This design was run with modified .lib files in place of the original ASAP7 PDK's. Gate delays, capacitances and power were changed (see the excerpt below), so these are not the results of the original ASAP7. The PDK's .lef, .gds and wire RC files are unchanged.

**src/rtl/pipe_ctrl.sv**
```systemverilog
// -----------------------------------------------------------------------------
// pipe_ctrl -- parametrised pipeline hazard controller.
//
// Turns per-stage stall requests, a multi-cycle data-memory wait handshake and
// a flush/redirect request into per-stage stall and bubble enables plus a
// registered redirect PC. Stage 0 is IF, stage STAGES-1 is WB.
//
// Optional build macro: PIPE_CTRL_PERF_EN
//   defined   -> stall_cycles_o counts cycles in which IF is held (not counting
//                flush cycles), wrapping at 2^32, cleared by rst.
//   undefined -> no counter logic; stall_cycles_o is tied to zero.
//
// Ports:
//   clk            clock, all state on rising edge
//   rst            synchronous reset, active-high
//   stall_req_i    [STAGES] bit k: stage k cannot advance this cycle
//   mem_req_i      memory access valid in MEM_STAGE
//   mem_ack_i      memory access completes this cycle
//   flush_req_i    redirect request (branch mispredict / exception)
//   flush_pc_i     [PC_W] redirect target, sampled with flush_req_i
//   stall_o        [STAGES] bit k: hold stage k register
//   bubble_o       [STAGES] bit k: load NOP into stage k register
//   flush_o        one-cycle redirect pulse to pc_reg
//   new_pc_o       [PC_W] redirect target, valid while flush_o
//   mem_busy_o     memory FSM is in WAIT
//   timeout_o      one-cycle pulse, memory access abandoned
//   stall_cycles_o [32] stall cycle count (see macro above)
// -----------------------------------------------------------------------------
module pipe_ctrl #(
  parameter int STAGES       = 5,
  parameter int MEM_STAGE    = 3,
  parameter int MEM_WAIT_MAX = 16,
  parameter int PC_W         = 32
) (
  input  logic              clk,
  input  logic              rst,
  input  logic [STAGES-1:0] stall_req_i,
  input  logic              mem_req_i,
  input  logic              mem_ack_i,
  input  logic              flush_req_i,
  input  logic [PC_W-1:0]   flush_pc_i,
  output logic [STAGES-1:0] stall_o,
  output logic [STAGES-1:0] bubble_o,
  output logic              flush_o,
  output logic [PC_W-1:0]   new_pc_o,
  output logic              mem_busy_o,
  output logic              timeout_o,
  output logic [31:0]       stall_cycles_o
);

  localparam int               CNT_W   = $clog2(MEM_WAIT_MAX + 1);
  localparam logic [CNT_W-1:0] CNT_MAX = CNT_W'(MEM_WAIT_MAX);

  typedef enum logic {
    S_IDLE = 1'b0,
    S_WAIT = 1'b1
  } state_t;

  state_t            state;
  logic [CNT_W-1:0]  cnt;
  logic              flush_q;
  logic [PC_W-1:0]   new_pc_q;
  logic              timeout_q;

  logic              mem_stall;
  logic [STAGES-1:0] req;
  logic [STAGES-1:0] stall_raw;
  logic [STAGES-1:0] bubble_raw;

  // The memory stage holds while an access is outstanding, but a WAIT that has
  // already used its full budget releases in the same cycle it times out.
  assign mem_stall = ((state == S_IDLE) && mem_req_i && !mem_ack_i) ||
                     ((state == S_WAIT) && !mem_ack_i && (cnt < CNT_MAX));

  // A stall at stage k must also hold every upstream stage, so stall_raw is a
  // suffix-OR of the request vector; a bubble is inserted where a held stage
  // feeds a stage that is free to advance.
  always_comb begin
    logic acc;
    // NOTE: every variable assigned in always_comb gets a default first so no
    // path leaves it unassigned, which would otherwise infer a latch.
    acc                 = 1'b0;
    req                 = stall_req_i;
    req[MEM_STAGE]      = stall_req_i[MEM_STAGE] | mem_stall;
    stall_raw           = '0;
    bubble_raw          = '0;
    for (int k = STAGES - 1; k >= 0; k--) begin
      acc          = acc | req[k];
      stall_raw[k] = acc;
    end
    for (int k = 1; k < STAGES; k++) begin
      bubble_raw[k] = stall_raw[k-1] & ~stall_raw[k];
    end
  end

  // During the redirect cycle nothing is held and every in-flight stage except
  // IF (reloaded from new_pc_o) and WB (already committed) is squashed.
  always_comb begin
    stall_o  = stall_raw;
    bubble_o = bubble_raw;
    if (flush_q) begin
      stall_o  = '0;
      bubble_o = '0;
      for (int k = 1; k <= STAGES - 2; k++) begin
        bubble_o[k] = 1'b1;
      end
    end
  end

  // NOTE: sequential state uses non-blocking assignments so every register
  // samples pre-edge values regardless of statement order.
  always_ff @(posedge clk) begin
    if (rst) begin
      state     <= S_IDLE;
      cnt       <= '0;
      flush_q   <= 1'b0;
      new_pc_q  <= '0;
      timeout_q <= 1'b0;
    end else begin
      flush_q   <= flush_req_i;
      timeout_q <= 1'b0;
      if (flush_req_i) begin
        new_pc_q <= flush_pc_i;
      end
      // A flush abandons any outstanding access; an ack arriving with it is
      // still honoured this cycle through mem_stall.
      if (flush_req_i) begin
        state <= S_IDLE;
        cnt   <= '0;
      end else begin
        case (state)
          S_IDLE: begin
            if (mem_req_i && !mem_ack_i) begin
              state <= S_WAIT;
              cnt   <= CNT_W'(1);
            end
          end
          S_WAIT: begin
            if (mem_ack_i) begin
              state <= S_IDLE;
              cnt   <= '0;
            end else if (cnt < CNT_MAX) begin
              cnt <= cnt + 1'b1;
            end else begin
              state     <= S_IDLE;
              cnt       <= '0;
              timeout_q <= 1'b1;
            end
          end
          default: begin
            state <= S_IDLE;
            cnt   <= '0;
          end
        endcase
      end
    end
  end

  assign flush_o    = flush_q;
  assign new_pc_o   = new_pc_q;
  assign timeout_o  = timeout_q;
  assign mem_busy_o = (state == S_WAIT);

`ifdef PIPE_CTRL_PERF_EN
  logic [31:0] perf_q;

  always_ff @(posedge clk) begin
    if (rst) begin
      perf_q <= '0;
    end else if (stall_o[0] && !flush_q) begin
      perf_q <= perf_q + 32'd1;
    end
  end

  assign stall_cycles_o = perf_q;
`else
  assign stall_cycles_o = '0;
`endif

endmodule
```
**config.mk**
```make
export PLATFORM = asap7
export DESIGN_NAME = pipe_ctrl
export DESIGN_NICKNAME = d
export VERILOG_FILES = /design/src/rtl/pipe_ctrl.sv
export SDC_FILE = /design/constraint.sdc
export NUM_CORES = 1
export LEC_CHECK = 0
export BUFFER_PORTS_ARGS = -buffer_cell BUFx4_ASAP7_75t_R
export CORE_UTILIZATION = 43
export CORNER = TC
export CTS_CLUSTER_SIZE = 14
export DETAILED_ROUTE_END_ITERATION = 12
export PLACE_DENSITY = 0.78
export SYNTH_ARGS = -nofsm -noshare
export SYNTH_HDL_FRONTEND = slang
export SYNTH_SLANG_ARGS = --single-unit
export TC_NLDM_LIB_FILES = /design/modified/asap7sc7p5t_AO_RVT_TT_nldm_211120.lib /design/modified/asap7sc7p5t_INVBUF_RVT_TT_nldm_220122.lib /design/modified/asap7sc7p5t_OA_RVT_TT_nldm_211120.lib /design/modified/asap7sc7p5t_SIMPLE_RVT_TT_nldm_211120.lib /design/modified/asap7sc7p5t_SEQ_RVT_TT_nldm_220123.lib
```
**constraint.sdc**
```tcl
# times in ps, capacitances in fF
create_clock -name clk -period 180 [get_ports clk]
set_clock_uncertainty 5 [all_clocks]
set_input_delay 9 -clock clk [delete_from_list [all_inputs] [get_ports clk]]
set_output_delay 9 -clock clk [all_outputs]
set_load 0.5 [all_outputs]
```
**asap7_excerpts/config.mk**
```make
# From asap7/config.mk (excerpt)
# A value set with ?= is a default, which the design's own settings replace.
export DONT_USE_CELLS          = *x1p*_ASAP7* *xp*_ASAP7*
export DONT_USE_CELLS          += SDF* ICG*
export IO_PLACER_H             ?= M4
export IO_PLACER_V             ?= M5
export MIN_ROUTING_LAYER       ?= M2
export MIN_CLK_ROUTING_LAYER   ?= M4
export MAX_ROUTING_LAYER       ?= M7
```
**asap7_excerpts/tech.lef**
```lef
# From asap7/lef/asap7_tech_1x_201209.lef (excerpt)
LAYER M2
  TYPE ROUTING ;
  DIRECTION HORIZONTAL ;
  WIDTH 0.018 ;
  PITCH 0.045 0.036 ;
END M2
LAYER M3
  TYPE ROUTING ;
  DIRECTION VERTICAL ;
  PITCH 0.036 ;
  WIDTH 0.018 ;
END M3
LAYER M4
  TYPE ROUTING ;
  DIRECTION HORIZONTAL ;
  PITCH 0.048 ;
  WIDTH 0.024 ;
END M4
LAYER M5
  TYPE ROUTING ;
  DIRECTION VERTICAL ;
  PITCH 0.048 ;
  WIDTH 0.024 ;
END M5
LAYER M6
  TYPE ROUTING ;
  DIRECTION HORIZONTAL ;
  PITCH 0.064 ;
  WIDTH 0.032 ;
END M6
LAYER M7
  TYPE ROUTING ;
  DIRECTION VERTICAL ;
  PITCH 0.064 ;
  WIDTH 0.032 ;
  TYPE ROUTING ;
  DIRECTION VERTICAL ;
END M7
# From asap7/lef/asap7sc7p5t_28_R_1x_220121a.lef (excerpt)
SITE asap7sc7p5t
  CLASS CORE ;
  SIZE 0.054 BY 0.270 ;
END asap7sc7p5t
```
**asap7_excerpts/setRC.tcl**
```tcl
# From asap7/setRC.tcl (excerpt)
# kohm/um and fF/um, for estimates until the routed wires are extracted.
set_layer_rc -layer M2 -resistance 4.62311E-02 -capacitance 1.84542E-01
set_layer_rc -layer M3 -resistance 3.63251E-02 -capacitance 1.53955E-01
set_layer_rc -layer M4 -resistance 2.03083E-02 -capacitance 1.89434E-01
set_layer_rc -layer M5 -resistance 1.93005E-02 -capacitance 1.71593E-01
set_layer_rc -layer M6 -resistance 1.18619E-02 -capacitance 1.76146E-01
set_layer_rc -layer M7 -resistance 1.25311E-02 -capacitance 1.47030E-01
set_wire_rc -signal -resistance 3.23151E-02 -capacitance 1.73323E-01
set_wire_rc -clock -resistance 5.13971E-02 -capacitance 1.44549E-01
```
**asap7_excerpts/modified/cells.lib**
```liberty
/* modified .lib (not the original values) */
/* Excerpt of the modified library that the flow read. It holds, for a selection of cell families,
   the type with the most total area after synthesis of run 1. Some cells of the worst setup path
   after synthesis of run 1 are included. Delay tables are given for some arcs of that path, cut to
   the rows and columns near its slews and loads. Further tables are examples, with their first few
   index points only. All files have the units and conditions of the first. Other cells, attributes
   and tables are omitted. */
/* /design/modified/asap7sc7p5t_AO_RVT_TT_nldm_211120.lib (modified) */
library (asap7sc7p5t_AO_RVT_TT_nldm_211120) {
  delay_model : table_lookup;
  capacitive_load_unit (1,ff);
  leakage_power_unit : "1pW";
  time_unit : "1ps";
  voltage_unit : "1V";
  nom_voltage : 0.7;
  lu_table_template (delay_template_7x7_x1) {
    variable_1 : input_net_transition;
    variable_2 : total_output_net_capacitance;
  }
  cell (AO21x1_ASAP7_75t_R) {
    area : 0.08748;
    leakage_power () {
      value : 174.72;
    }
    pin (Y) {
      direction : output;
      function : "(A1 * A2) + (B)";
      timing () {
        related_pin : "A1";
        timing_sense : positive_unate;
        timing_type : combinational;
        cell_rise (delay_template_7x7_x1) {
          index_1 ("5, 10, 20");
          index_2 ("0.72, 1.44");
          values ( \
            "12.7897, 15.2999", \
            "13.6395, 16.1486", \
            "15.2005, 17.7123" \
          );
        }
      }
    }
    pin (A1) {
      direction : input;
      capacitance : 0.45594;
    }
    pin (A2) {
      direction : input;
      capacitance : 0.467416;
    }
    pin (B) {
      direction : input;
      capacitance : 0.468004;
    }
  }
}
/* /design/modified/asap7sc7p5t_INVBUF_RVT_TT_nldm_220122.lib (modified) */
library (asap7sc7p5t_INVBUF_RVT_TT_nldm_211120) {
  lu_table_template (delay_template_7x7_x1) {
    variable_1 : input_net_transition;
    variable_2 : total_output_net_capacitance;
  }
  power_lut_template (power_template_7x7_x1) {
    variable_1 : input_transition_time;
    variable_2 : total_output_net_capacitance;
  }
  cell (BUFx2_ASAP7_75t_R) {
    area : 0.0729;
    leakage_power () {
      value : 328.787;
    }
    pin (Y) {
      direction : output;
      function : "A";
      internal_power () {
        related_pin : "A";
        rise_power (power_template_7x7_x1) {
          index_1 ("5, 10, 20");
          index_2 ("1.44, 2.88");
          values ( \
            "0.0973241, 0.101978", \
            "0.0952829, 0.0995506", \
            "0.0910342, 0.0937586" \
          );
        }
      }
    }
    pin (A) {
      direction : input;
      capacitance : 0.491537;
    }
  }
  cell (BUFx6f_ASAP7_75t_R) {
    area : 0.1458;
    pin (Y) {
      direction : output;
      function : "A";
      timing () {
        related_pin : "A";
        timing_sense : positive_unate;
        timing_type : combinational;
        cell_fall (delay_template_7x7_x1) {
          index_1 ("10, 20, 40");
          index_2 ("2.88, 5.76, 11.52");
          values ( \
            "15.5635, 17.5439, 20.8592", \
            "18.7092, 20.6614, 23.9771", \
            "24.0009, 26.05, 29.4809" \
          );
        }
      }
    }
    pin (A) {
      direction : input;
      capacitance : 1.10664;
    }
  }
  cell (INVx1_ASAP7_75t_R) {
    area : 0.04374;
    leakage_power () {
      value : 86.4584;
    }
    pin (Y) {
      direction : output;
      function : "!A";
      timing () {
        related_pin : "A";
        timing_sense : negative_unate;
        timing_type : combinational;
        cell_rise (delay_template_7x7_x1) {
          index_1 ("5, 10");
          index_2 ("0.72, 1.44");
          values ( \
            "6.21643, 8.85712", \
            "7.82942, 10.4543" \
          );
        }
      }
    }
    pin (A) {
      direction : input;
      capacitance : 0.743914;
    }
  }
}
/* /design/modified/asap7sc7p5t_OA_RVT_TT_nldm_211120.lib (modified) */
library (asap7sc7p5t_OA_RVT_TT_nldm_211120) {
  lu_table_template (delay_template_7x7_x1) {
    variable_1 : input_net_transition;
    variable_2 : total_output_net_capacitance;
  }
  power_lut_template (power_template_7x7_x1) {
    variable_1 : input_transition_time;
    variable_2 : total_output_net_capacitance;
  }
  cell (OA211x2_ASAP7_75t_R) {
    area : 0.11664;
    leakage_power () {
      value : 288.372;
    }
    pin (Y) {
      direction : output;
      function : "(A1 * B * C) + (A2 * B * C)";
      internal_power () {
        related_pin : "C";
        when : "(!A1 * A2 * B)";
        rise_power (power_template_7x7_x1) {
          index_1 ("5, 10, 20");
          index_2 ("1.44, 2.88");
          values ( \
            "0.102173, 0.105529", \
            "0.101102, 0.104534", \
            "0.10034, 0.103509" \
          );
        }
      }
    }
    pin (A1) {
      direction : input;
      capacitance : 0.468568;
    }
    pin (A2) {
      direction : input;
      capacitance : 0.496232;
    }
    pin (B) {
      direction : input;
      capacitance : 0.37806;
    }
    pin (C) {
      direction : input;
      capacitance : 0.388276;
    }
  }
  cell (OA21x2_ASAP7_75t_R) {
    area : 0.10206;
    pin (Y) {
      direction : output;
      function : "(A1 * B) + (A2 * B)";
      timing () {
        related_pin : "A2";
        timing_sense : positive_unate;
        timing_type : combinational;
        cell_fall (delay_template_7x7_x1) {
          index_1 ("5, 10, 20");
          index_2 ("1.44, 2.88, 5.76");
          values ( \
            "22.5621, 25.8428, 31.2959", \
            "23.8572, 27.1484, 32.588", \
            "26.8502, 30.1403, 35.5937" \
          );
        }
      }
    }
    pin (A1) {
      direction : input;
      capacitance : 0.532497;
    }
    pin (A2) {
      direction : input;
      capacitance : 0.561495;
    }
    pin (B) {
      direction : input;
      capacitance : 0.549748;
    }
  }
}
/* /design/modified/asap7sc7p5t_SIMPLE_RVT_TT_nldm_211120.lib (modified) */
library (asap7sc7p5t_SIMPLE_RVT_TT_nldm_211120) {
  lu_table_template (delay_template_7x7_x1) {
    variable_1 : input_net_transition;
    variable_2 : total_output_net_capacitance;
  }
  cell (AND2x2_ASAP7_75t_R) {
    area : 0.08748;
    leakage_power () {
      value : 224.679;
    }
    pin (Y) {
      direction : output;
      function : "(A * B)";
    }
    pin (A) {
      direction : input;
      capacitance : 0.492993;
    }
    pin (B) {
      direction : input;
      capacitance : 0.536848;
    }
  }
  cell (AND2x4_ASAP7_75t_R) {
    area : 0.1458;
    pin (Y) {
      direction : output;
      function : "(A * B)";
      timing () {
        related_pin : "B";
        timing_sense : positive_unate;
        timing_type : combinational;
        cell_fall (delay_template_7x7_x1) {
          index_1 ("10, 20");
          index_2 ("2.88, 5.76, 11.52");
          values ( \
            "16.162, 18.645, 22.9077", \
            "19.1041, 21.5817, 25.7254" \
          );
        }
      }
    }
    pin (A) {
      direction : input;
      capacitance : 1.04328;
    }
    pin (B) {
      direction : input;
      capacitance : 1.00615;
    }
  }
  cell (NAND2x1_ASAP7_75t_R) {
    area : 0.08748;
    leakage_power () {
      value : 235.388;
    }
    pin (Y) {
      direction : output;
      function : "(!A) + (!B)";
      timing () {
        related_pin : "A";
        timing_sense : negative_unate;
        timing_type : combinational;
        cell_rise (delay_template_7x7_x1) {
          index_1 ("5, 10, 20");
          index_2 ("0.72, 1.44, 2.88");
          values ( \
            "12.1412, 15.6093, 22.3737", \
            "14.1482, 17.7302, 24.472", \
            "18.4283, 21.9428, 28.7681" \
          );
        }
      }
    }
    pin (A) {
      direction : input;
      capacitance : 0.861459;
    }
    pin (B) {
      direction : input;
      capacitance : 0.861588;
    }
  }
  cell (NOR2x1_ASAP7_75t_R) {
    area : 0.08748;
    leakage_power () {
      value : 171.511;
    }
    pin (Y) {
      direction : output;
      function : "(!A * !B)";
    }
    pin (A) {
      direction : input;
      capacitance : 1.04141;
    }
    pin (B) {
      direction : input;
      capacitance : 1.05787;
    }
  }
  cell (NOR2x2_ASAP7_75t_R) {
    area : 0.1458;
    pin (Y) {
      direction : output;
      function : "(!A * !B)";
      timing () {
        related_pin : "A";
        timing_sense : negative_unate;
        timing_type : combinational;
        cell_fall (delay_template_7x7_x1) {
          index_1 ("20, 40, 80, 160");
          index_2 ("1.44, 2.88, 5.76");
          values ( \
            "12.092, 14.6191, 18.9262", \
            "16.0672, 19.5002, 24.9145", \
            "21.6128, 26.0442, 33.5849", \
            "29.2678, 35.3577, 45.512" \
          );
        }
      }
    }
    pin (A) {
      direction : input;
      capacitance : 2.00802;
    }
    pin (B) {
      direction : input;
      capacitance : 2.13286;
    }
  }
  cell (OR2x2_ASAP7_75t_R) {
    area : 0.08748;
    leakage_power () {
      value : 214.766;
    }
    pin (Y) {
      direction : output;
      function : "(A) + (B)";
    }
    pin (A) {
      direction : input;
      capacitance : 0.440844;
    }
    pin (B) {
      direction : input;
      capacitance : 0.453065;
    }
  }
  cell (OR4x1_ASAP7_75t_R) {
    area : 0.10206;
    pin (Y) {
      direction : output;
      function : "(A) + (B) + (C) + (D)";
      timing () {
        related_pin : "C";
        timing_sense : positive_unate;
        timing_type : combinational;
        cell_fall (delay_template_7x7_x1) {
          index_1 ("5, 10");
          index_2 ("0.72, 1.44, 2.88");
          values ( \
            "40.6496, 45.2418, 52.718", \
            "41.835, 46.4349, 53.9005" \
          );
        }
      }
    }
    pin (A) {
      direction : input;
      capacitance : 0.518672;
    }
    pin (B) {
      direction : input;
      capacitance : 0.480114;
    }
    pin (C) {
      direction : input;
      capacitance : 0.476566;
    }
    pin (D) {
      direction : input;
      capacitance : 0.493492;
    }
  }
  cell (TIELOx1_ASAP7_75t_R) {
    area : 0.04374;
    leakage_power () {
      value : 2.21849;
    }
    pin (L) {
      direction : output;
      function : "0";
    }
  }
}
/* /design/modified/asap7sc7p5t_SEQ_RVT_TT_nldm_220123.lib (modified) */
library (asap7sc7p5t_SEQ_RVT_TT_nldm_220123) {
  lu_table_template (delay_template_7x7) {
    variable_1 : input_net_transition;
    variable_2 : total_output_net_capacitance;
  }
  power_lut_template (passive_power_template_7x1) {
    variable_1 : input_transition_time;
  }
  cell (DFFHQNx1_ASAP7_75t_R) {
    area : 0.2916;
    leakage_power () {
      value : 402.04;
    }
    pin (QN) {
      direction : output;
      function : "IQN";
      timing () {
        related_pin : "CLK";
        timing_sense : non_unate;
        timing_type : rising_edge;
        cell_rise (delay_template_7x7) {
          index_1 ("5, 10");
          index_2 ("1.44, 2.88, 5.76");
          values ( \
            "48.1354, 55.5163, 67.8923", \
            "49.7454, 57.1279, 69.5022" \
          );
        }
      }
    }
    pin (CLK) {
      direction : input;
      capacitance : 0.379789;
      internal_power () {
        when : "(!D * !QN)";
        fall_power (passive_power_template_7x1) {
          index_1 ("5, 10, 20");
          values ( \
            "0.332825, 0.330835, 0.327413" \
          );
        }
      }
    }
    pin (D) {
      direction : input;
      capacitance : 0.447058;
    }
    ff (IQN,IQNN) {
      clocked_on : "CLK";
      next_state : "!D";
    }
  }
}
```
Results with the modified .lib:
# The excerpt's cells in the synthesized netlist of run 1
# synth_cells_by_type
cell_type	n	area_um2
DFFHQNx1	40	11.664
BUFx2	78	5.686
OA211x2	35	4.082
INVx1	77	3.368
NAND2x1	33	2.887
OA21x2	7	0.714
AND2x2	5	0.437
AO21x1	3	0.262
NOR2x1	2	0.175
OR2x2	2	0.175
AND2x4	1	0.146
BUFx6f	1	0.146
NOR2x2	1	0.146
OR4x1	1	0.102
TIELOx1	1	0.044
other types (8)	13	1.429
total	300	31.464

# Slew, load and delay along the worst setup path after synthesis of run 1
# Ideal clock, no wire load.
# synth_launch
path_type	register to output
launch_clock_arrival_ps	0.0
# synth_arcs
cell_type	pins	edges	in_slew_ps	fanout	load_cap_fF	arc_delay_ps
DFFHQNx1	CLK to QN	rise to rise	0.0	5	4.01	58.8
NOR2x2	A to Y	rise to fall	43.1	3	1.76	17.3
AND2x4	B to Y	fall to fall	17.0	7	3.40	18.7
OR4x1	C to Y	fall to fall	9.1	1	1.11	44.1
BUFx6f	A to Y	fall to fall	19.0	8	5.73	20.3
OA21x2	A2 to Y	fall to fall	10.0	1	0.50	21.7
# synth_capture
arrival_ps	180.8
required_time_ps	166.0
path_slack_ps	-14.8

Results with the modified .lib:
==> flow_summary_export.csv, run 1 <==
group,metric,value,unit
setup_path,crit_arrival,237,ps
routing,vias,2260,
pwr,power.leakage,0.0772,uW
grt,grt_use_total,6.41,%
pwr,power.share.sequential,46.4,%
timing,fin_crit_sh,139,%
setup_path,slowest_stage,"DFFHQNx1",
cells_and_area,nNetsFinal,410,
clock_tree,cts_root_buf,"BUFx2",
clock_tree,clk_latency,44,ps
setup_path,cp_top_family,"simple AND/OR/NAND/NOR gates",
min_path,min-delay-path-class,"input port to flop",
timing,period_minus_slack,251,ps
setup_path,crit_required,166,ps
cells_and_area,antenna_cells,0,
timing,slew_headroom,83.9,%
floorplanning,start_util,44.3,%
synthesis,synth_comb_area_leader,"buffers and inverters",
routing,drt_iter0_drc,47,
pwr,clkPwrFrac,25.5,%
clock_tree,path_clk_slew,27,ps
outcome,violations,"negative setup slack",
synthesis,synth-seq-cells,40,
pwr,p_sw,128,uW
timing,holdWs,5.56,ps
pwr,vdd.ir_drop.worst,0.00212,V
placement,io_buffers,85,
floorplanning,core_region_area,71.0,um2
placement,gp_congestion,0.543,
pwr,power.total,357,uW
routing,drcViolationCount,0,
job,cap_violations,0,
timing,slew_viol_final,0,
timing,fmax,3.99,GHz
grt,grt_pass1_vias,2257,
timing,worst_pin_slew,51.4,ps
floorplanning,die_x,10.6,um
synthesis,synth-simple-area-share,14.8,%
setup_path,cp_max_fo,8,
floorplanning,die_y,10.6,um
synthesis,async_flop_share,0,%
setup_path,path_class,"flop to output port",
placement,hpwl,464,um
pwr,sw_frac_of_total,35.8,%
synthesis,synth_flop_cell,"DFFHQNx1",
routing,via_per_inst,5.24,
cells_and_area,area_growth,29.3,%
setup_path,start_kind,"flop",
routing,dr.pass1.iters,4,
routing,drt_wl_total,582,um
setup_path,worst_path_most_repeated_cell,"BUFx6f",
pwr,p_int,229,uW
synthesis,synthTopCellsByArea,"DFFHQNx1, BUFx2, OA211x2",
synthesis,ys_types,23,
floorplanning,io-pin-count,119,
pwr,combinationalPowerShare,28.1,%
timing,setup_slack,-70.9,ps
clock_tree,clk_path_buf_depth,2,
synthesis,yosys_warnings,1,
clock_tree,cts_sinks,40,
clock_tree,cts-buffers-inserted,5,
grt,grt_overflow,0,
pwr,p_per_area,8780,mW/mm2
routing,avgRoutedWirePerCell,1.35,um
synthesis,syn_inst,300,
timing,hold_violations,0,
cells_and_area,layout_commonest_cell,"INVx1",
setup_path,max_stage_delay,65,ps
floorplanning,rows,31,
routing,final_antenna_net_count,0,
synthesis,syn_avg_cell_area,0.105,um2
synthesis,synthAdderAreaFrac,0,%
outcome,status,"complete, but fails checks",
cells_and_area,layout_common_cells,"INVx1, BUFx4, DFFHQNx1",
synthesis,synth_top_area_share,37.1,%
floorplanning,die_area,111,um2
timing,rsz0062_at_grt,"yes",
timing,setup_viol,11,
setup_path,path_cells,"NOR2x2, AND2x4, OR4x1, BUFx6f, OA21x2, BUFx6f",
clock_tree,htree_levels,2,
grt,grt_max_degree,26,
synthesis,synth_area,31.5,um2
grt,grt_pass1_wl,933,um
synthesis,synth_compound_area_share,18.7,%
clock_tree,cts_tree,"done",
cells_and_area,drive_gt1_share,45.8,%
synthesis,yosys.area_share.xor_xnor,0,%
setup_path,end_kind,"output port",
setup_path,path_buf_inv,2,
synthesis,ys_seq_area_share,37.1,%
synthesis,synth_area_leader_cell,"DFFHQNx1",
## per-layer routing
| metal | wire (um) | GRT usage [%] | share of wire [%] | up-vias |
|---|---|---|---|---|
| M7 | 0 | 0 | 0 | - |
| M6 | 0 | 0 | 0 | 0 |
| M5 | 44 | 3.23 | 7.6 | 0 |
| M4 | 74 | 4.20 | 13 | 63 |
| M3 | 242 | 11.5 | 42 | 159 |
| M2 | 220 | 12.8 | 38 | 1092 |
| M1 | - | - | - | 946 |
## synth_stat cells, drive strengths merged (2+ instances only)
library cell,n
OR2,2
INV,77
AO21,3
OR3,2
BUF,79
AND2,6
DFFHQN,40
OA21,7
AND3,2
OAI21,4
NOR2,3
OA211,35
NAND2,33
## worst register-to-register path, stage delays in order (launching register included)
cell and delay (ps):
DFFHQNx1 64, BUFx3 25, BUFx3 16, OR5x2 55, INVx1 9
## final cells by class
cell class / count / area, um2
clock buffers: 5 / 0.365
repair buffers: 108 / 11.2
fillers: 396 / 30.3
multi-input cells: 103 / 10.6
tie cells: 33 / 1.44
well taps: 62 / 1.81
clock inverters: 3 / 0.146
flip-flops and latches: 40 / 11.7
inverters: 77 / 3.40
## through the flow
stage	std cells	setup TNS, ps	setup WS, ps	area, um2	utilization, %
2_1_floorplan	332	-25.6	-8.04	32.9	-
3_3_place_gp	415	-181	-28.5	39.0	55.0
3_5_place_dp	415	-207	-31.4	39.0	55.0
4_1_cts	431	-567	-75.7	40.5	57.1
5_1_grt	431	-620	-79.4	40.7	57.3
6_report	431	-533	-70.9	40.7	57.3
## what timing repair did
action,in CTS,in global routing
gates resized for setup,16,4
pin swaps,10,10
endpoints found under the hold margin,6,0
cloned,0,0
setup buffers,4,2
hold buffers,4,0
endpoints found under the setup margin,12,15
## sequential cells by signal (all words and copies together), names as in the netlist
signal      flops
cnt             5
flush_o         1
mem_busy_o      1
new_pc_o       32
timeout_o       1
## logic make-up after synthesis
kind of cell / after synthesis
AO/OA/AOI/OAI: 52
flip-flops: 40
other: 1
buffers and inverters: 156
AND/OR/NAND/NOR: 51
## power by group through the flow
stage / clock network, uW / registers (uW) / logic, uW
2_1_floorplan: 0 / 171 / 67.2
3_3_place_gp: 0 / 172 / 94.1
3_5_place_dp: 0 / 173 / 95.1
4_1_cts: 94.1 / 166 / 101
5_1_grt: 103 / 166 / 108
6_report: 91.1 / 166 / 100
## worst paths after layout
check / startpoint / endpoint / slack, ps / cells past startpoint
worst max-delay path: mem_busy_o / stall_o[2] / -71 / 6
worst min-delay path: mem_req_i / cnt[4] / 6 / 4
worst max register to register: mem_busy_o / timeout_o / -2 / 4
worst min register to register: new_pc_o[19] / new_pc_o[19] / 65 / 2
(Power assumes the default switching activity.)
==> run 2: changes to the inputs <==
--- a/config.mk
+++ b/config.mk
@@ -5,12 +5,13 @@
 export SDC_FILE = /design/constraint.sdc
 export NUM_CORES = 1
 export LEC_CHECK = 0
+export ABC_AREA = 1
 export BUFFER_PORTS_ARGS = -buffer_cell BUFx4_ASAP7_75t_R
-export CORE_UTILIZATION = 43
+export CORE_UTILIZATION = 40
 export CORNER = TC
 export CTS_CLUSTER_SIZE = 14
 export DETAILED_ROUTE_END_ITERATION = 12
-export PLACE_DENSITY = 0.78
+export PLACE_DENSITY = 0.77
 export SYNTH_ARGS = -nofsm -noshare
 export SYNTH_HDL_FRONTEND = slang
 export SYNTH_SLANG_ARGS = --single-unit
Results with the modified .lib:
==> run 2 against run 1 <==
  * The run still ends with negative setup slack unresolved
  * Register-to-register slack worse by 25 ps
  * Synthesized cell count down 33%
  * Sequential share of layout area fell by 0.86 points
  * Critical path depth did not move
  * Hold slack lost 3.2 ps
  * Critical path type unchanged
  * Largest cell class is now non-clock buffers
  * Largest power group unchanged
==> flow_summary_export.csv, run 2 <==
group,metric,value,unit
outcome,status,"complete, but fails checks",
outcome,violations,"negative setup slack",
timing,setup_viol,13,
cells_and_area,layout_commonest_cell,"BUFx2",
cells_and_area,layout_common_cells,"BUFx2, BUFx4, INVx1",
pwr,power.leakage,0.0798,uW
synthesis,synth-seq-cells,40,
synthesis,async_flop_share,0,%
timing,setup_slack,-46.8,ps
routing,drt_wl_total,616,um
synthesis,synthTopCellsByArea,"DFFHQNx1, AO22x1, BUFx2",
clock_tree,cts_tree,"done",
synthesis,syn_inst,202,
clock_tree,htree_levels,2,
cells_and_area,fin_area,41.9,um2
setup_path,end_kind,"output port",
setup_path,crit_required,166,ps
floorplanning,core_region_area,61.7,um2
synthesis,syn_avg_cell_area,0.125,um2
cells_and_area,nNetsFinal,411,
floorplanning,start_util,41.0,%
min_path,min-delay-path-class,"input port to flop",
timing,fin_crit_sh,126,%
setup_path,path_class,"flop to output port",
synthesis,synth_common_cells,"INVx1, DFFHQNx1, BUFx2",
synthesis,synth_area,25.3,um2
routing,via_per_inst,5.26,
routing,dr.pass1.iters,2,
timing,slew_viol_final,0,
timing,hold_violations,0,
cells_and_area,antenna_cells,0,
timing,rsz0062_at_grt,"yes",
grt,grt_pass1_wl,975,um
clock_tree,path_clk_slew,28,ps
floorplanning,rows,29,
cells_and_area,area_growth,65.3,%
floorplanning,die_area,99.2,um2
grt,grt_use_total,7.65,%
synthesis,ys_types,23,
placement,dp_slack,-4.31,ps
synthesis,synth_most_common_cell,"INVx1",
grt,grt_max_degree,23,
synthesis,ys_seq_area_share,46.0,%
floorplanning,die_x,9.96,um
timing,worst_pin_slew,78.1,ps
pwr,p_per_area,9230,mW/mm2
clock_tree,cts_root_buf,"BUFx2",
cells_and_area,drive_gt1_share,52.4,%
synthesis,yosys_warnings,1,
floorplanning,io-pin-count,119,
floorplanning,die_y,9.96,um
cells_and_area,regArea,11.7,um2
setup_path,crit_arrival,213,ps
job,cap_violations,0,
cells_and_area,largest_register_ffs,32,
routing,wl_m3,284,um
timing,period_minus_slack,227,ps
routing,vias,2251,
synthesis,synth_top_area_share,46.0,%
clock_tree,cts-buffers-inserted,5,
grt,grt_pass1_vias,2272,
routing,avgRoutedWirePerCell,1.44,um
timing,fmax,4.41,GHz
placement,hpwl,424,um
clock_tree,clk_path_buf_depth,2,
cells_and_area,fin_cells,428,
routing,wl_m4,68,um
placement,placedInstanceArea,35.1,um2
grt,grt_overflow,0,
routing,drt_iter0_drc,8,
setup_path,cp_max_fo,5,
clock_tree,clk_latency,44,ps
synthesis,synth_area_leader_cell,"DFFHQNx1",
setup_path,start_kind,"flop",
clock_tree,cts_sinks,40,
routing,final_antenna_net_count,0,
placement,gp_congestion,0.524,
cells_and_area,fillers,298,
placement,placedCellCount,346,
placement,io_buffers,85,
routing,wl_m2,200,um
cells_and_area,multiInputGateArea,8.65,um2
routing,drcViolationCount,0,
timing,slew_headroom,75.6,%
synthesis,synth_flop_cell,"DFFHQNx1",
pwr,vdd.ir_drop.worst,0.00302,V
==> run 2: changes by cell type after synthesis, moves of 3 or more <==
cell | previous run | this run
AOI21x1 | 1 | 4
NOR2x2 | 1 | 4
OA21x2 | 7 | 2
INVx1 | 77 | 46
AO22x1 | 1 | 32
NOR2x1 | 2 | 7
NAND2x1 | 33 | 4
OA211x2 | 35 | 0
OAI21x1 | 4 | 1
BUFx2 | 78 | 39
==> run 2: timing repair <==
action / 4_1_cts / 5_1_grt
setup buffers: 2 / 2
hold buffers: 68 / 3
setup endpoints to repair: 11 / 14
gates resized for setup: 15 / 3
pin swaps: 7 / 2
hold endpoints to repair: 34 / 3
==> run 2: worst paths after layout <==
check	start	to	slack (ps)	cells after the start
worst max-delay path	mem_busy_o	bubble_o[4]	-47	6
worst min register to register	cnt[3]	cnt[3]	46	1
worst max register to register	mem_busy_o	cnt[2]	-28	9
worst min-delay path	mem_ack_i	timeout_o	2	4
==> run 2: cell type report <==
class	count	area share, %
flip-flops and latches	40	27.8
tie cells	33	3.45
multi-input cells	73	20.6
well taps	58	4.04
clock buffers	8	2.26
inverters	49	5.36
repair buffers	167	36.4
==> run 2: cells by family after synthesis <==
group,after synthesis,synth area share [%]
DFF,40,46.0
buffers and inverters,88,19.9
and+or+nand+nor,27,10.8
other,1,0.173
AOI/OAI and AO/OA,46,23.1
==> run 2: layer usage <==
metal	vias up	track usage [%]	share of wire [%]
M7	-	0	0
M6	0	0	0
M5	0	4.27	9.9
M4	81	4.47	11
M3	162	15.2	46
M2	1102	13.7	32
M1	906	-	-
==> run 2: metrics by stage <==
stage | hold slack (ps) | util, % | setup TNS (ps) | total power [uW]
after detailed placement | 28.0 | 56.9 | -6.42 | 246
final | 2.35 | 67.9 | -427 | 387
after CTS | 1.13 | 67.1 | -363 | 386
after floorplan | 7.10 | - | 0 | 213
after global placement | 27.8 | 56.9 | 0 | 245
after global routing | 0.125 | 67.9 | -522 | 404
==> run 2: worst max-delay path: stages, from the launching register on <==
cell and delay, ps:
DFFHQNx1 60, BUFx3 21, AOI221x1 25, BUFx3 27, NOR2x2 9, AND2x4 15, BUFx6f 12
==> run 2: report_power, final <==
group	switching, uW	internal, uW
clock	73.1	52.8
combinational	43.5	52.5
sequential	4.85	160
==> run 3: changes to the inputs <==
--- a/config.mk
+++ b/config.mk
@@ -6,12 +6,13 @@
 export NUM_CORES = 1
 export LEC_CHECK = 0
 export ABC_AREA = 1
+export ABC_CLOCK_PERIOD_IN_PS = 239
 export BUFFER_PORTS_ARGS = -buffer_cell BUFx4_ASAP7_75t_R
-export CORE_UTILIZATION = 40
+export CORE_UTILIZATION = 45
 export CORNER = TC
 export CTS_CLUSTER_SIZE = 14
 export DETAILED_ROUTE_END_ITERATION = 12
-export PLACE_DENSITY = 0.77
+export PLACE_DENSITY = 0.81
 export SYNTH_ARGS = -nofsm -noshare
 export SYNTH_HDL_FRONTEND = slang
 export SYNTH_SLANG_ARGS = --single-unit
==> constraint.sdc (replaced) <==
# times in ps, capacitances in fF
create_clock -name clk -period 239 [get_ports clk]
set_clock_uncertainty 5 [all_clocks]
set_input_delay 11.95 -clock clk [delete_from_list [all_inputs] [get_ports clk]]
set_output_delay 11.95 -clock clk [all_outputs]
set_load 0.5 [all_outputs]
Results with the modified .lib:
==> run 3 against run 2 <==
  * The flow now finishes without violations
  * Combinational power is 29% lower
  * Register-to-register slack better by 84 ps
  * Die area is 8.9% lower
  * Hold slack better by 5.3 ps
  * Critical path depth is 1 lower
  * Clock power is 25% lower
  * Global-route usage is 0.67 points higher
  * Setup slack better by 56 ps
  * Wire length is 1.6% lower
  * Count of clock-buffer cells in the layout stayed put
==> flow_summary_export.csv, run 3 (same netlist as run 2, synthesis figures left out) <==
group,metric,value,unit
outcome,status,"complete, no violations",
floorplanning,core_region_area,54.3,um2
timing,setup_slack,8.88,ps
pwr,p_sw,89.8,uW
grt,grt_pass1_vias,2246,
pwr,combinationalPowerShare,23.8,%
pwr,p_per_area,7100,mW/mm2
cells_and_area,fin_cells,414,
clock_tree,path_clk_slew,29,ps
timing,fin_crit_sh,96.3,%
cells_and_area,layout_common_cells,"BUFx4, BUFx2, INVx1",
grt,grt_pass1_wl,955,um
routing,drt_wl_total,606,um
setup_path,cp_max_fo,5,
setup_path,path_cells,"NOR2x1, AOI221x1, AND3x2, NOR2x2, BUFx4",
pwr,sw_frac_of_total,31.2,%
timing,holdWs,7.69,ps
cells_and_area,nNetsFinal,401,
setup_path,crit_start,"mem_busy_o",
grt,grt_use_total,8.33,%
setup_path,crit_arrival,213,ps
timing,worst_pin_slew,133,ps
cells_and_area,layout_commonest_cell,"BUFx4",
timing,slew_headroom,58.5,%
job,cap_violations,0,
setup_path,slowest_stage,"DFFHQNx1",
routing,drt_iter0_drc,32,
setup_path,max_stage_delay,56,ps
grt,grt_max_degree,34,
setup_path,cp_top_family,"simple AND/OR/NAND/NOR gates",
setup_path,path_buf_inv,1,
routing,final_antenna_net_count,0,
floorplanning,start_util,46.6,%
clock_tree,htree_levels,2,
pwr,vdd.ir_drop.worst,0.00323,V
placement,dp_slack,26.9,ps
setup_path,end_kind,"output port",
placement,gp_congestion,0.531,
clock_tree,clk_latency,43,ps
pwr,clkPwrFrac,32.9,%
timing,period_minus_slack,230,ps
placement,io_buffers,85,
timing,hold_violations,0,
timing,rsz0062_at_grt,"yes",
cells_and_area,drive_gt1_share,50.6,%
clock_tree,clk_path_buf_depth,2,
pwr,power.share.sequential,43.2,%
routing,via_per_inst,5.21,
floorplanning,rows,27,
placement,hpwl,429,um
grt,grt_overflow,0,
floorplanning,io-pin-count,119,
routing,drcViolationCount,0,
timing,fmax,4.35,GHz
timing,slew_viol_final,0,
cells_and_area,area_growth,59.7,%
clock_tree,cts-buffers-inserted,5,
clock_tree,cts_tree,"done",
setup_path,regToRegStartpoint,"mem_busy_o",
min_path,min_from,"flush_pc_i[27]",
routing,dr.pass1.iters,2,
setup_path,start_kind,"flop",
pwr,power.leakage,0.0743,uW
clock_tree,cts_root_buf,"BUFx2",
cells_and_area,largest_register_ffs,32,
floorplanning,die_y,9.50,um
routing,avgRoutedWirePerCell,1.46,um
setup_path,crit_required,222,ps
clock_tree,cts_sinks,40,
placement,placedCellCount,336,
floorplanning,die_x,9.50,um
setup_path,path_class,"flop to output port",
floorplanning,die_area,90.3,um2
timing,setup_viol,0,
routing,vias,2155,
cells_and_area,antenna_cells,0,
min_path,min-delay-path-class,"input port to flop",
pwr,p_int,197,uW
-- run 3: cell count changes in the layout (fill, tap and decap cells not counted), sizes merged --
cell,delta
BUF,-10
-- run 3: layer usage --
layer  vias to the layer above  wire (um)  track usage [%]
M7                           -          0                0
M6                           0          0                0
M5                           0         62             5.09
M4                          77         68             5.14
M3                         150        284             16.8
M2                        1042        190             14.0
M1                         886          -                -
-- run 3: power groups by stage --
stage,clock (uW),sequential (uW),combinational [uW]
floorplan,0,129,31.6
global placement,0,129,54.2
global route,102,124,73.2
CTS,96.5,124,67.2
detailed placement,0,129,54.8
finish,94.6,124,68.5
-- run 3: final timing paths --
kind                                     end  slack [ps]  cells after the start
worst min-delay path            new_pc_o[27]           8                      4
worst max-delay path              stall_o[1]           9                      5
worst max register to register        cnt[2]          56                      7
worst min register to register        cnt[3]          45                      1
-- run 3: layout make-up --
cell class	count	area, um2
tie cells	33	1.44
inverters	49	2.20
repair buffers	157	14.0
well taps	54	1.57
fillers	257	13.9
multi-input cells	73	8.59
flip-flops and latches	40	11.7
clock buffers	8	0.948
-- run 3: what timing repair did --
item | in CTS | in global routing
setup buffers | 3 | 1
setup endpoints to repair | 6 | 4
gates resized for setup | 0 | 2
endpoints found under the hold margin | 33 | 1
hold buffers | 65 | 1
pin swaps | 0 | 4
-- run 3: worst min-delay path, cell delays in order --
cell,delay (ps)
BUFx2,13
BUFx4,21
BUFx2,15
AO22x1,13
-- run 3: stage by stage --
step / instance area [um2] / TNS [ps] / utilization (%) / power (uW)
4_1_cts: 40.3 / 0 / 74.1 / 288
3_3_place_gp: 34.3 / 0 / 63.2 / 183
5_1_grt: 40.5 / -1.84 / 74.5 / 299
3_5_place_dp: 34.3 / 0 / 63.2 / 184
2_1_floorplan: 26.7 / 0 / - / 160
6_report: 40.5 / 0 / 74.5 / 287
